==> src/rtl/ifu_pkg.sv <==
// Shared state encoding and default parameters for the instruction fetch unit.
package ifu_pkg;
    typedef enum logic [1:0] {
        IDLE = 2'd0,
        LOAD = 2'd1,
        RUN  = 2'd2,
        HALT = 2'd3
    } ifu_state_e;

    localparam int         IFU_ADDR_W     = 8;
    localparam int         IFU_INSTR_W    = 8;
    localparam int         IFU_DEPTH      = 256;
    localparam int         IFU_FIFO_DEPTH = 2;
    localparam logic [3:0] IFU_HALT_OP    = 4'b1111;
endpackage

==> src/rtl/ifu_fifo.sv <==
// Synchronous prefetch FIFO; flush empties it in one cycle and head shows the oldest entry.
module ifu_fifo #(
    parameter int W     = 16,
    parameter int DEPTH = 2
) (
    input  logic                       clk,
    input  logic                       rst,
    input  logic                       flush,
    input  logic                       push,
    input  logic [W-1:0]               push_data,
    input  logic                       pop,
    output logic [W-1:0]               head,
    output logic                       empty,
    output logic [$clog2(DEPTH+1)-1:0] count
);
    localparam int                 PTR_W    = (DEPTH > 1) ? $clog2(DEPTH) : 1;
    localparam int                 CNT_W    = $clog2(DEPTH + 1);
    localparam logic [PTR_W-1:0]   PTR_LAST = PTR_W'(DEPTH - 1);
    localparam logic [CNT_W-1:0]   CNT_FULL = CNT_W'(DEPTH);

    logic [W-1:0]     buf_q [DEPTH];
    logic [PTR_W-1:0] wr_ptr;
    logic [PTR_W-1:0] rd_ptr;
    logic             do_push;
    logic             do_pop;

    assign empty   = (count == '0);
    assign head    = buf_q[rd_ptr];
    assign do_pop  = pop && !empty;
    // A push into a full buffer is accepted only when a pop frees a slot in the same cycle.
    assign do_push = push && ((count != CNT_FULL) || do_pop);

    always_ff @(posedge clk) begin
        if (do_push)
            buf_q[wr_ptr] <= push_data;
    end

    always_ff @(posedge clk) begin
        if (rst || flush) begin
            wr_ptr <= '0;
            rd_ptr <= '0;
            count  <= '0;
        end else begin
            if (do_push)
                wr_ptr <= (wr_ptr == PTR_LAST) ? '0 : wr_ptr + 1'b1;
            if (do_pop)
                rd_ptr <= (rd_ptr == PTR_LAST) ? '0 : rd_ptr + 1'b1;
            case ({do_push, do_pop})
                2'b10:   count <= count + 1'b1;
                2'b01:   count <= count - 1'b1;
                default: count <= count;
            endcase
        end
    end
endmodule

==> src/rtl/instruction_fetch_unit.sv <==
// Instruction fetch unit: loadable program memory, prefetch FIFO and an IDLE/LOAD/RUN/HALT FSM.
module instruction_fetch_unit
    import ifu_pkg::*;
#(
    parameter int         ADDR_W     = IFU_ADDR_W,
    parameter int         INSTR_W    = IFU_INSTR_W,
    parameter int         DEPTH      = IFU_DEPTH,
    parameter int         FIFO_DEPTH = IFU_FIFO_DEPTH,
    parameter logic [3:0] HALT_OP    = IFU_HALT_OP
) (
    input  logic               CLK,
    input  logic               CLB,
    input  logic               load_en,
    input  logic               load_we,
    input  logic [ADDR_W-1:0]  load_addr,
    input  logic [INSTR_W-1:0] load_data,
    input  logic               start,
    input  logic [ADDR_W-1:0]  start_addr,
    input  logic               redirect_valid,
    input  logic [ADDR_W-1:0]  redirect_addr,
    output logic               instr_valid,
    input  logic               instr_ready,
    output logic [INSTR_W-1:0] instr_data,
    output logic [ADDR_W-1:0]  instr_pc,
    output logic               halted,
    output logic               busy,
    output logic [1:0]         state_dbg
);
    localparam logic [1:0]        ST_IDLE   = IDLE;
    localparam logic [1:0]        ST_LOAD   = LOAD;
    localparam logic [1:0]        ST_RUN    = RUN;
    localparam logic [1:0]        ST_HALT   = HALT;
    localparam int                IDX_W     = (DEPTH > 1) ? $clog2(DEPTH) : 1;
    localparam int                CNT_W     = $clog2(FIFO_DEPTH + 1);
    localparam int                ENT_W     = ADDR_W + INSTR_W;
    localparam logic [ADDR_W-1:0] PC_LAST   = ADDR_W'(DEPTH - 1);
    localparam logic [ADDR_W:0]   DEPTH_LIM = (ADDR_W + 1)'(DEPTH);
    localparam logic [CNT_W:0]    FIFO_LIM  = (CNT_W + 1)'(FIFO_DEPTH);

    logic [INSTR_W-1:0] mem [DEPTH];
    logic [1:0]         state;
    logic [ADDR_W-1:0]  fetch_pc;
    logic               rd_valid;
    logic [ADDR_W-1:0]  rd_pc;
    logic [INSTR_W-1:0] rd_data;
    logic [ENT_W-1:0]   head;
    logic [ADDR_W-1:0]  head_pc;
    logic [INSTR_W-1:0] head_data;
    logic               fifo_empty;
    logic [CNT_W-1:0]   fifo_count;
    logic [CNT_W:0]     occ;
    logic               in_run;
    logic               handshake;
    logic               halt_hs;
    logic               redir;
    logic               flush;
    logic               issue;

    // instr_valid/instr_ready: a transfer happens on a rising edge where both are high; while
    // valid is high and ready is low, data and pc hold. Valid never drops without a transfer
    // except on redirect, halt or reset.
    assign in_run      = (state == ST_RUN);
    assign {head_pc, head_data} = head;
    assign instr_valid = in_run && !fifo_empty;
    assign instr_pc    = instr_valid ? head_pc : '0;
    assign instr_data  = instr_valid ? head_data : '0;
    assign handshake   = instr_valid && instr_ready;
    assign halt_hs     = handshake && (head_data[INSTR_W-1 -: 4] == HALT_OP);
    assign redir       = in_run && redirect_valid;
    assign flush       = halt_hs || redir;

    // Occupancy counts the entry leaving this cycle as gone so a full-rate stream never gaps.
    assign occ   = {1'b0, fifo_count} + {{CNT_W{1'b0}}, rd_valid} - {{CNT_W{1'b0}}, handshake};
    assign issue = in_run && !flush && (occ < FIFO_LIM);

    assign busy      = in_run;
    assign halted    = (state == ST_HALT);
    assign state_dbg = state;

    always_ff @(posedge CLK) begin
        if (!CLB && (state == ST_LOAD) && load_we && ({1'b0, load_addr} < DEPTH_LIM))
            mem[load_addr[IDX_W-1:0]] <= load_data;
        if (issue)
            rd_data <= mem[fetch_pc[IDX_W-1:0]];
    end

    always_ff @(posedge CLK) begin
        if (CLB) begin
            state    <= ST_IDLE;
            fetch_pc <= '0;
            rd_valid <= 1'b0;
            rd_pc    <= '0;
        end else begin
            rd_valid <= issue;
            if (issue) begin
                rd_pc    <= fetch_pc;
                fetch_pc <= (fetch_pc == PC_LAST) ? '0 : fetch_pc + 1'b1;
            end
            case (state)
                ST_IDLE, ST_HALT: begin
                    if (load_en) begin
                        state <= ST_LOAD;
                    end else if (start) begin
                        state    <= ST_RUN;
                        fetch_pc <= start_addr;
                    end
                end
                ST_LOAD: begin
                    if (!load_en)
                        state <= ST_IDLE;
                end
                ST_RUN: begin
                    if (halt_hs)
                        state <= ST_HALT;
                    else if (redir)
                        fetch_pc <= redirect_addr;
                end
                default: state <= ST_IDLE;
            endcase
        end
    end

    ifu_fifo #(
        .W     (ENT_W),
        .DEPTH (FIFO_DEPTH)
    ) u_fifo (
        .clk       (CLK),
        .rst       (CLB),
        .flush     (flush),
        .push      (rd_valid),
        .push_data ({rd_pc, rd_data}),
        .pop       (handshake),
        .head      (head),
        .empty     (fifo_empty),
        .count     (fifo_count)
    );
endmodule
==> config.mk <==
export PLATFORM = ihp-sg13g2
export DESIGN_NAME = instruction_fetch_unit
export DESIGN_NICKNAME = d
export VERILOG_FILES = /design/src/rtl/ifu_pkg.sv /design/src/rtl/ifu_fifo.sv /design/src/rtl/instruction_fetch_unit.sv
export SDC_FILE = /design/constraint.sdc
export NUM_CORES = 2
export LEC_CHECK = 0
export BUFFER_PORTS_ARGS = -buffer_cell sg13g2_buf_1
export CAP_MARGIN = 30
export CORE_AREA = 25 25 629 632
export CTS_BUF_LIST = sg13g2_buf_8
export CTS_CLUSTER_SIZE = 5
export DETAILED_ROUTE_END_ITERATION = 8
export DIE_AREA = 0 0 654 657
export MAX_ROUTING_LAYER = Metal4
export PLACE_DENSITY = 0.68
export SYNTH_ARGS = -nofsm -noshare
export SYNTH_HDL_FRONTEND = slang
export SYNTH_SLANG_ARGS = --single-unit
==> constraint.sdc <==
create_clock -name CLK -period 2.3 [get_ports CLK]
set_input_delay 0.115 -clock CLK [delete_from_list [all_inputs] [get_ports CLK]]
set_output_delay 0.115 -clock CLK [all_outputs]
set_load 0.005 [all_outputs]
==> ihp-sg13g2_excerpts/config.mk <==
# From ihp-sg13g2/config.mk (excerpt)
# The design's config.mk overrides what is set with ?=.
export DONT_USE_CELLS += \
sg13g2_lgcp_1 \
sg13g2_sighold \
sg13g2_slgcp_1 \
sg13g2_dfrbp_2
export MIN_ROUTING_LAYER    ?= Metal2
export MAX_ROUTING_LAYER    ?= Metal5
==> ihp-sg13g2_excerpts/tech.lef <==
# From ihp-sg13g2/lef/sg13g2_tech.lef (excerpt)
LAYER Metal2
  TYPE ROUTING ;
  DIRECTION VERTICAL ;
  PITCH 0.48 ;
  WIDTH 0.20 ;
END Metal2
LAYER Metal3
  TYPE ROUTING ;
  DIRECTION HORIZONTAL ;
  PITCH 0.42 ;
  WIDTH 0.20 ;
END Metal3
LAYER Metal4
  TYPE ROUTING ;
  DIRECTION VERTICAL ;
  PITCH 0.48 ;
  WIDTH 0.20 ;
END Metal4
LAYER Metal5
  TYPE ROUTING ;
  DIRECTION HORIZONTAL ;
  PITCH 0.42 ;
  WIDTH 0.20 ;
END Metal5
# From ihp-sg13g2/lef/sg13g2_stdcell.lef (excerpt)
SITE CoreSite
  CLASS CORE ;
  SIZE 0.48 BY 3.78 ;
END CoreSite
==> ihp-sg13g2_excerpts/setRC.tcl <==
# From ihp-sg13g2/setRC.tcl (excerpt)
# kohm/um and pF/um, for estimates until the routed wires are extracted.
set_layer_rc -layer Metal2 -resistance 2.53519E-03 -capacitance 1.69121E-04
set_layer_rc -layer Metal3 -resistance 1.54329E-03 -capacitance 1.82832E-04
set_layer_rc -layer Metal4 -resistance 6.31424E-04 -capacitance 1.66454E-04
set_layer_rc -layer Metal5 -resistance 6.84051E-04 -capacitance 8.57431E-05
set_wire_rc -signal -resistance 2.07259E-03 -capacitance 1.73072E-04
set_wire_rc -clock -resistance 2.48603E-03 -capacitance 1.44812E-04
==> ihp-sg13g2_excerpts/cells.lib <==
/* Excerpt of the cell library that the flow read, with its values unchanged. It holds, for a
   selection of cell families, the type with the most total area after synthesis. It also covers
   part of the worst setup path after synthesis. Delay tables are given for some arcs of that path,
   cut to the rows and columns near its slews and loads. Where several tables fit an arc's edges,
   the slowest sets its delay; tables that set no delay on this path are left out. Everything else
   is left out. */
/* ihp-sg13g2/lib/sg13g2_stdcell_typ_1p20V_25C.lib */
library (sg13g2_stdcell_typ_1p20V_25C) {
  delay_model : table_lookup;
  capacitive_load_unit (1,pf);
  leakage_power_unit : "1pW";
  time_unit : "1ns";
  voltage_unit : "1V";
  nom_temperature : 25;
  nom_voltage : 1.2;
  operating_conditions (sg13g2_stdcell_typ_1p20V_25C) {
    process : 1;
    temperature : 25;
    voltage : 1.2;
  }
  lu_table_template (TIMING_DELAY_7x7ds1) {
    variable_1 : input_net_transition;
    variable_2 : total_output_net_capacitance;
  }
  cell (sg13g2_a221oi_1) {
    area : 14.5152;
    pin (Y) {
      direction : "output";
      function : "!((A1*A2)+(B1*B2)+C1)";
      timing () {
        related_pin : "A2";
        timing_sense : negative_unate;
        timing_type : combinational;
        when : "(A1 * B1 * !B2 * !C1)";
        cell_rise (TIMING_DELAY_7x7ds1) {
          index_1 ("0.0186, 0.0966");
          index_2 ("0.001, 0.0234");
          values ( \
            "0.118621, 0.318279", \
            "0.148888, 0.349803" \
          );
        }
      }
    }
    pin (A1) {
      direction : "input";
      capacitance : 0.00296655;
    }
    pin (A2) {
      direction : "input";
      capacitance : 0.00300247;
    }
    pin (B1) {
      direction : "input";
      capacitance : 0.00292453;
    }
    pin (B2) {
      direction : "input";
      capacitance : 0.00302059;
    }
    pin (C1) {
      direction : "input";
      capacitance : 0.0028559;
    }
  }
  cell (sg13g2_buf_16) {
    area : 45.36;
    pin (X) {
      direction : "output";
      function : "A";
      timing () {
        related_pin : "A";
        timing_sense : positive_unate;
        timing_type : combinational;
        cell_fall (TIMING_DELAY_7x7ds1) {
          index_1 ("0.0186, 0.0966");
          index_2 ("0.001, 0.3744, 0.624");
          values ( \
            "0.0631229, 0.12956, 0.165312", \
            "0.100157, 0.167888, 0.203552" \
          );
        }
      }
    }
    pin (A) {
      direction : "input";
      capacitance : 0.0170499;
    }
  }
  cell (sg13g2_buf_4) {
    area : 14.5152;
    cell_leakage_power : 337.354;
    pin (X) {
      direction : "output";
      function : "A";
      timing () {
        related_pin : "A";
        timing_sense : positive_unate;
        timing_type : combinational;
        cell_rise (TIMING_DELAY_7x7ds1) {
          index_1 ("0.0186, 0.0966");
          index_2 ("0.001, 0.0936");
          values ( \
            "0.0708627, 0.146472", \
            "0.112562, 0.189354" \
          );
        }
      }
    }
    pin (A) {
      direction : "input";
      capacitance : 0.00370215;
    }
  }
  cell (sg13g2_dfrbpq_1) {
    area : 48.9888;
    cell_leakage_power : 510.516;
    pin (Q) {
      direction : "output";
      function : "IQ";
      timing () {
        related_pin : "CLK";
        timing_sense : non_unate;
        timing_type : rising_edge;
        cell_rise (TIMING_DELAY_7x7ds1) {
          index_1 ("0.0186, 0.0966");
          index_2 ("0.001, 0.0234, 0.039");
          values ( \
            "0.156312, 0.221556, 0.264872", \
            "0.193883, 0.259702, 0.303134" \
          );
        }
      }
    }
    pin (CLK) {
      direction : "input";
      capacitance : 0.00276968;
    }
    pin (D) {
      direction : "input";
      capacitance : 0.00141962;
    }
    pin (RESET_B) {
      direction : "input";
      capacitance : 0.00508666;
    }
    ff (IQ,IQN) {
      clear : "RESET_B'";
      clocked_on : "CLK";
      next_state : "D";
    }
  }
  cell (sg13g2_mux2_1) {
    area : 18.144;
    cell_leakage_power : 246.339;
    pin (X) {
      direction : "output";
      function : "(!S*A0)+(S*A1)";
    }
    pin (A0) {
      direction : "input";
      capacitance : 0.00278055;
    }
    pin (A1) {
      direction : "input";
      capacitance : 0.00288461;
    }
    pin (S) {
      direction : "input";
      capacitance : 0.00505031;
    }
  }
  cell (sg13g2_nand3_1) {
    area : 9.072;
    pin (Y) {
      direction : "output";
      function : "!(A*B*C)";
      timing () {
        related_pin : "B";
        timing_sense : negative_unate;
        timing_type : combinational;
        cell_fall (TIMING_DELAY_7x7ds1) {
          index_1 ("0.0186, 0.0966, 0.174, 0.3294");
          index_2 ("0.001, 0.0234, 0.039");
          values ( \
            "0.0533148, 0.188643, 0.281644", \
            "0.0793009, 0.223065, 0.316535", \
            "0.0964369, 0.254611, 0.349713", \
            "0.119542, 0.308527, 0.411013" \
          );
        }
      }
    }
    pin (A) {
      direction : "input";
      capacitance : 0.00287977;
    }
    pin (B) {
      direction : "input";
      capacitance : 0.00300949;
    }
    pin (C) {
      direction : "input";
      capacitance : 0.00297917;
    }
  }
  cell (sg13g2_o21ai_1) {
    area : 9.072;
    pin (Y) {
      direction : "output";
      function : "!((A1+A2)*B1)";
      timing () {
        related_pin : "A1";
        timing_sense : negative_unate;
        timing_type : combinational;
        cell_fall (TIMING_DELAY_7x7ds1) {
          index_1 ("0.0186, 0.0966");
          index_2 ("0.001, 0.0234");
          values ( \
            "0.0463427, 0.141384", \
            "0.0732122, 0.176555" \
          );
        }
      }
    }
    pin (A1) {
      direction : "input";
      capacitance : 0.00337155;
    }
    pin (A2) {
      direction : "input";
      capacitance : 0.0033406;
    }
    pin (B1) {
      direction : "input";
      capacitance : 0.00320963;
    }
  }
  cell (sg13g2_or4_1) {
    area : 14.5152;
    pin (X) {
      direction : "output";
      function : "(A+B+C+D)";
      timing () {
        related_pin : "B";
        timing_sense : positive_unate;
        timing_type : combinational;
        cell_fall (TIMING_DELAY_7x7ds1) {
          index_1 ("0.0186, 0.0966");
          index_2 ("0.001, 0.0234");
          values ( \
            "0.181325, 0.268258", \
            "0.207851, 0.294941" \
          );
        }
      }
    }
    pin (A) {
      direction : "input";
      capacitance : 0.00258785;
    }
    pin (B) {
      direction : "input";
      capacitance : 0.00249715;
    }
    pin (C) {
      direction : "input";
      capacitance : 0.00246439;
    }
    pin (D) {
      direction : "input";
      capacitance : 0.00238229;
    }
  }
}
# After elaboration in Yosys (flattened, before gate mapping)
# Memories as Yosys holds them, arrays and structs flattened. A register that Yosys moved wholly into a read port is not among the register bits.
# Cells that the tools add are included.
[totals]
n_memories = 2
wordCells = 72
regBits = 23
latch_bits = 0
mem_bits_ro = 0
mem_bits_rw = 2080
inputBits = 39
output_inout_bits = 21
[classes]
add_sub_neg = 7
shift = 0
mul = 0
n_div = 0
n_reduce_logical = 21
magnitude_cmp = 1
mux = 23
n_eq_ne = 11
bitwise = 0
[mem_list]
columns = ["memory", "words", "width", "read_ports", "rd_clocked_by_memory_dff", "write_ports", "line", "source"]
rows = [
  ["mem", 256, 8, 1, 1, 1, "instruction_fetch_unit.sv:40", "logic [INSTR_W-1:0] mem [DEPTH];"],
  ["u_fifo.buf_q", 2, 16, 1, 1, 1, "ifu_fifo.sv:21", "logic [W-1:0] buf_q [DEPTH];"],
]
[ops]
columns = ["operator", "n"]
rows = [
  ["$mux W8", 8],
  ["$pmux W8 S2", 1],
  ["$logic_and A1 B1 Y1", 10],
  ["$add A8 B1 Y8 const B", 1],
  ["$eq A8 B8 Y1 const B", 1],
  ["$mux W1", 8],
  ["$mux W2", 4],
  ["$eq A2 B2 Y1 const B", 3],
  ["$pmux W2 S3", 1],
  ["$eq A2 B1 Y1 const B", 2],
  ["$eq A4 B4 Y1 const B", 1],
  ["$logic_not A2 Y1", 2],
  ["$ne A2 B2 Y1 const B", 2],
  ["$pmux W2 S2", 1],
  ["$add A2 B1 Y3", 1],
  ["$logic_not A1 Y1", 3],
  ["$logic_or A1 B1 Y1", 3],
  ["$lt A3 B2 Y1 const B", 1],
  ["$ne A3 B3 Y1 const B", 1],
  ["$reduce_and A3 Y1", 1],
  ["$sub A3 B1 Y3", 1],
  ["$add A1 B1 Y1 const B", 2],
  ["$add A2 B1 Y2 const B", 1],
  ["$ne A2 B1 Y1 const B", 1],
  ["3 further kinds", 3],
]

# Longest topological paths before layout
[logic_depth]
depth_word = 13
mapped_depth = 14

# By module
# Synthesis repeated with hierarchy kept, for this count alone.
[unflattened]
cells_unflattened = 6847
hier_area_um2 = 184192.6
[modules_own_cells]
columns = ["module", "area_each_um2", "cells_each", "seq_area_each_um2", "instances"]
rows = [
  ["instruction_fetch_unit", 181117.2, 6729, 101651.8, 1],
  ["ifu_fifo", 3075.4, 118, 1812.6, 1],
]

# Least setup slack after synthesis
# No wires, ideal clock.
[synth_timing]
path_kind = "register to register"
start = "register state[0], in the netlist state_dbg[0]"
end = "register rd_data[0] (read register of mem)"
arrival_time_ps = 1566
period_less_slack_ps = 1690
setup_ps = 124
path_stages_with_launch = 14
required_time_ps = 2176
n_path_buf = 6
path_slack_ps = 610
path_cell_list = "dfrbpq_1 > buf_16 > nand3b_1 > buf_4 > or2_2 > buf_8 > o21ai_1 > buf_4 > or4_1 > buf_8 > buf_16 > a221oi_1 > nand3_1 > or4_1"
[synth_between]
elab_chain_len = 8
[synth_lines]
columns = ["item", "line", "source"]
rows = [
  ["from (decl)", "instruction_fetch_unit.sv:41", "logic [1:0] state;"],
  ["from (signal assigned)", "instruction_fetch_unit.sv:89", "state <= ST_IDLE;"],
  ["from (signal assigned)", "instruction_fetch_unit.sv:102", "state <= ST_LOAD;"],
  ["from (signal assigned)", "instruction_fetch_unit.sv:104", "state <= ST_RUN;"],
  ["$eq A2 B2 Y1 (*)", "instruction_fetch_unit.sv:62", "assign in_run = (state == ST_RUN);"],
  ["branches (longest 6 deep; another with $sub A3 B1 Y3)", "--", ""],
  ["$logic_and A1 B1 Y1 (*)", "instruction_fetch_unit.sv:74", "assign issue = in_run && !flush && (occ < FIFO_LIM);"],
  ["to (decl)", "instruction_fetch_unit.sv:45", "logic [INSTR_W-1:0] rd_data;"],
]
# Every way passes the cells marked *.
# A chain may end at the register's enable or synchronous reset.

# Cells and area after synthesis, for the excerpt's cell types
[synth_cells_by_type]
columns = ["cell_type", "n", "area_um2"]
rows = [
  ["dfrbpq_1", 2112, 103464.3],
  ["mux2_1", 2132, 38683.0],
  ["buf_4", 218, 3164.3],
  ["nand3_1", 83, 753.0],
  ["o21ai_1", 72, 653.2],
  ["a221oi_1", 21, 304.8],
  ["buf_16", 2, 90.7],
  ["or4_1", 4, 58.1],
  ["types not in the excerpt (30)", 2072, 34570.7],
  ["all cells", 6716, 181742.1],
]

# Slew, load and delay along the worst setup path after synthesis
# No wires, ideal clock.
[synth_path_start]
path_kind = "register to register"
launch_clock_arrival_ns = 0.0000
[synth_path_arcs]
columns = ["cell_type", "arc", "edge_in_out", "input_transition_ns", "fanout", "output_load_pF", "cell_delay_ns", "t_out_ns"]
rows = [
  ["dfrbpq_1", "CLK to Q", "rise to rise", 0.0000, 2, 0.0223, 0.2094, 0.2094],
  ["buf_16", "A to X", "rise to rise", 0.0990, 8, 0.0307, 0.1004, 0.3097],
  ["nand3b_1", "A_N to Y", "rise to rise", 0.0253, 1, 0.0039, 0.0660, 0.3758],
  ["buf_4", "A to X", "rise to rise", 0.0382, 4, 0.0130, 0.0912, 0.4670],
  ["or2_2", "B to X", "rise to rise", 0.0313, 1, 0.0087, 0.0811, 0.5481],
  ["buf_8", "A to X", "rise to rise", 0.0335, 4, 0.0146, 0.0684, 0.6165],
  ["o21ai_1", "A1 to Y", "rise to fall", 0.0216, 1, 0.0036, 0.0582, 0.6747],
  ["buf_4", "A to X", "fall to fall", 0.0444, 5, 0.0140, 0.0839, 0.7586],
  ["or4_1", "B to X", "fall to fall", 0.0267, 1, 0.0084, 0.2129, 0.9715],
  ["buf_8", "A to X", "fall to fall", 0.0594, 5, 0.0286, 0.0923, 1.0638],
  ["buf_16", "A to X", "fall to fall", 0.0276, 10, 0.0436, 0.0750, 1.1388],
  ["a221oi_1", "A2 to Y", "fall to rise", 0.0244, 1, 0.0031, 0.1397, 1.2785],
  ["nand3_1", "B to Y", "rise to fall", 0.1092, 1, 0.0025, 0.0916, 1.3701],
  ["or4_1", "B to X", "fall to fall", 0.0559, 1, 0.0014, 0.1957, 1.5658],
]
[synth_capture]
arrival_time_ns = 1.5658
required_time_ns = 2.1761
path_slack_ns = 0.6103

==> results.cfg <==
[outcome]
outcome = finished with violations
violations = fanout limit

[floorplanning]
num_rows = 160
io_pins = 60
initial_core_util_pct = 49.81
fp.dieArea_um2 = 429700
core_area_um2 = 364900
fp.dieW_um = 654
dieHeight_um = 657
tap_cells = 0

[critical_path]
rr_worst_depth = 9
cp_num_buf_inv = 4
worstPathRequired_ns = 2.68
cp_cell_sequence = buf_8, buf_4, inv_1, buf_2, o21ai_1, and4_1, a22oi_1, o21ai_1, nand4_1
critPathKind = register to register
end_kind = register
worst_ep_arrival_time_ns = 2.61
startpoint_type = register
critPathMaxStageDelay_ns = 0.28
path_common_cell = o21ai_1
cp_slowest_cell = dfrbpq_2
r2r_end = rd_data[5]
worstPathMaxFanout = 8
r2r_start = fetch_pc[1]
reg2reg_slack_ns = 0.06
cp_top_family = buffers and inverters

[yosys]
ys_seq_area_share_pct = 56.93
avgSynthCellArea_um2 = 27.06
yosysWarnings = 1
synth_commonest_cells = mux2_1, dfrbpq_1, mux4_1
postSynthCellCount = 6716
ys_ff_latch = 2112
yosysMostFrequentCell = mux2_1
synth_area_leader_cell = dfrbpq_1
synth_area_um2 = 181700
synthTopCellsByArea = dfrbpq_1, mux2_1, mux4_1, buf_4, buf_1
synth_cell_type_count = 38
synth_top_area_share_pct = 56.93
ys.flop_type = dfrbpq_1

[timing]
slew_headroom_pct = 69.24
finalWorstSetupSlack_ns = 0.06410
hold_viol = 0
clock_skew_ns = 0.02474
slew_violations = 0
worstMarginPinSlew_ns = 0.7713
period_share_pct = 97.21
finalSetupViolations = 0
rsz0062_at_grt = yes
max_freq_mhz = 447.2
drv_fanout = 1
min_period_ns = 2.236

[placement]
numPortBuffers = 59
placed_area_um2 = 199600
place_congestion = 0.6537
dp_hpwl_um = 307000
dp_slack_ns = -0.1154

[clock_tree]
h-tree-depth = 6
clk_latency_ns = 0.55
clock_sinks = 2112
cts-root-buf = buf_8
cts_tree = built
cts_buffers = 504
clk_path_buf_depth = 4
path_clk_slew_ns = 0.03

[route]
routedWlPerCell_um = 41.44
drtIter0Drc = 3534
ant_nets = 0
vias = 61998
vias_per_cell = 6.316
firstDrtPassIters = 5
wl_metal4_um = 13350
route.layer.metal2.wl_um = 208500
routed_wirelength_um = 406800
metal3_length_um = 185000
drc = 0

[global_route]
antenna_found_initial = 12
grt_pass1_vias = 66366
track_usage_pct = 16.32
grt_pass1_wl_um = 578000
grt-ovfl-total = 0
grt_max_degree = 17

[power_and_ir_drop]
cellPowerDensity_nw_per_um2 = 388.3
peakVddDrop_mv = 9.407
leakage_uw = 10.92

[layout]
fin_area_um2 = 212700
final_core_util_pct = 58.29
final_nets = 9830
n_antenna_cell = 0
drive_above_1_share_pct = 10.97
syn_to_final_growth_pct = 17.04

[worst_hold_path]
worstHoldStart = CLB
hold_class = primary input to register
whs_endpoint = rd_valid
min_path_cells = 3

[job]
maxCapViolations = 0
-- routing by layer --
layer	part of all wire, %	track usage [%]
Metal5	0	-
Metal4	3.3	0.3541
Metal3	45	19.74
Metal2	51	28.08
-- tightest hold or removal path, cell delays in order --
cell and delay (ns):
dlygate4sd3_1 0.35, buf_1 0.16, nor2_1 0.07
-- logic make-up (layout without fill, tap and decap cells) --
group / count (synthesis) / after routing / share of synthesized area (%)
buf+inv: 846 / 1835 / 5.117
flops: 2112 / 2112 / 56.93
other cells: 1 / 2112 / 0.003993
compound gates: 265 / 265 / 1.466
mux: 2676 / 2676 / 32.69
xor+xnor: 8 / 8 / 0.06389
simple gates: 808 / 808 / 3.730
-- flip-flops by register name, summed over array words and instances, names as in the netlist, named ones only --
name,cells
u_fifo.count,2
rd_data,8
mem,2048
state_dbg,2
rd_valid,1
u_fifo.wr_ptr,1
u_fifo.buf_q,32
fetch_pc,8
rd_pc,8
u_fifo.rd_ptr,1
-- area by class of cell --
type,instances,area (um2)
Multi-Input combinational cell,3757,69030
Timing Repair Buffer,1281,12260
Clock buffer,529,12480
Tie cell,2112,15330
Fill cell,17490,152200
Clock inverter,2,12.70
Inverter,23,130.6
Sequential cell,2112,103500
-- power by group --
group	total [uW]	internal, uW	switching, uW
clock network	27600	16800	10800
logic	4600	2310	2290
registers	50400	50200	155
total	82600	69400	13200
-- how the worst max path moves through the flow --
stage / start / to / cells after the start
after floorplan: state_dbg[0] / rd_data[0] / 13
after global placement: fetch_pc[1] / rd_data[5] / 10
after detailed placement: fetch_pc[0] / rd_data[5] / 13
after CTS: fetch_pc[0] / rd_data[3] / 11
after global routing: fetch_pc[2] / rd_data[5] / 11
final: fetch_pc[1] / rd_data[5] / 9
-- layout by cell type (no fill, tap or decap), types with 39 or more instances in the layout --
| cell | count |
|---|---|
| mux2_1 | 2129 |
| tiehi | 2112 |
| dfrbpq_1 | 2110 |
| buf_1 | 746 |
| buf_8 | 613 |
| mux4_1 | 544 |
| buf_2 | 317 |
| nor2_1 | 228 |
| nand2_1 | 210 |
| buf_4 | 108 |
| a21oi_1 | 92 |
| nand3_1 | 83 |
| nand2b_1 | 78 |
| o21ai_1 | 72 |
| a22oi_1 | 72 |
| nor2b_1 | 45 |
| and2_1 | 39 |
-- timing repair --
action | CTS | global route
gates resized for setup | 14 | 38
setup buffers | 0 | 1
hold buffers | 26 | 1
hold endpoints to repair | 26 | 1
setup endpoints to repair | 6 | 31
pin swaps | 6 | 14
-- per-stage QoR --
| stage | setup TNS, ns | hold WS [ns] | power, uW | std cells |
|---|---|---|---|---|
| 6_report | 0 | 0.1899 | 82610 | 9816 |
| 5_1_grt | -0.02469 | 0.06941 | 84330 | 9816 |
| 2_1_floorplan | 0 | 0.2122 | 54060 | 8827 |
| 4_1_cts | 0 | 0.05863 | 82420 | 9815 |
| 3_5_place_dp | -0.3615 | 0.2774 | 55260 | 9258 |
| 3_3_place_gp | -0.4637 | 0.2716 | 55220 | 9257 |
Note: power is estimated with default switching activity, not from simulation.
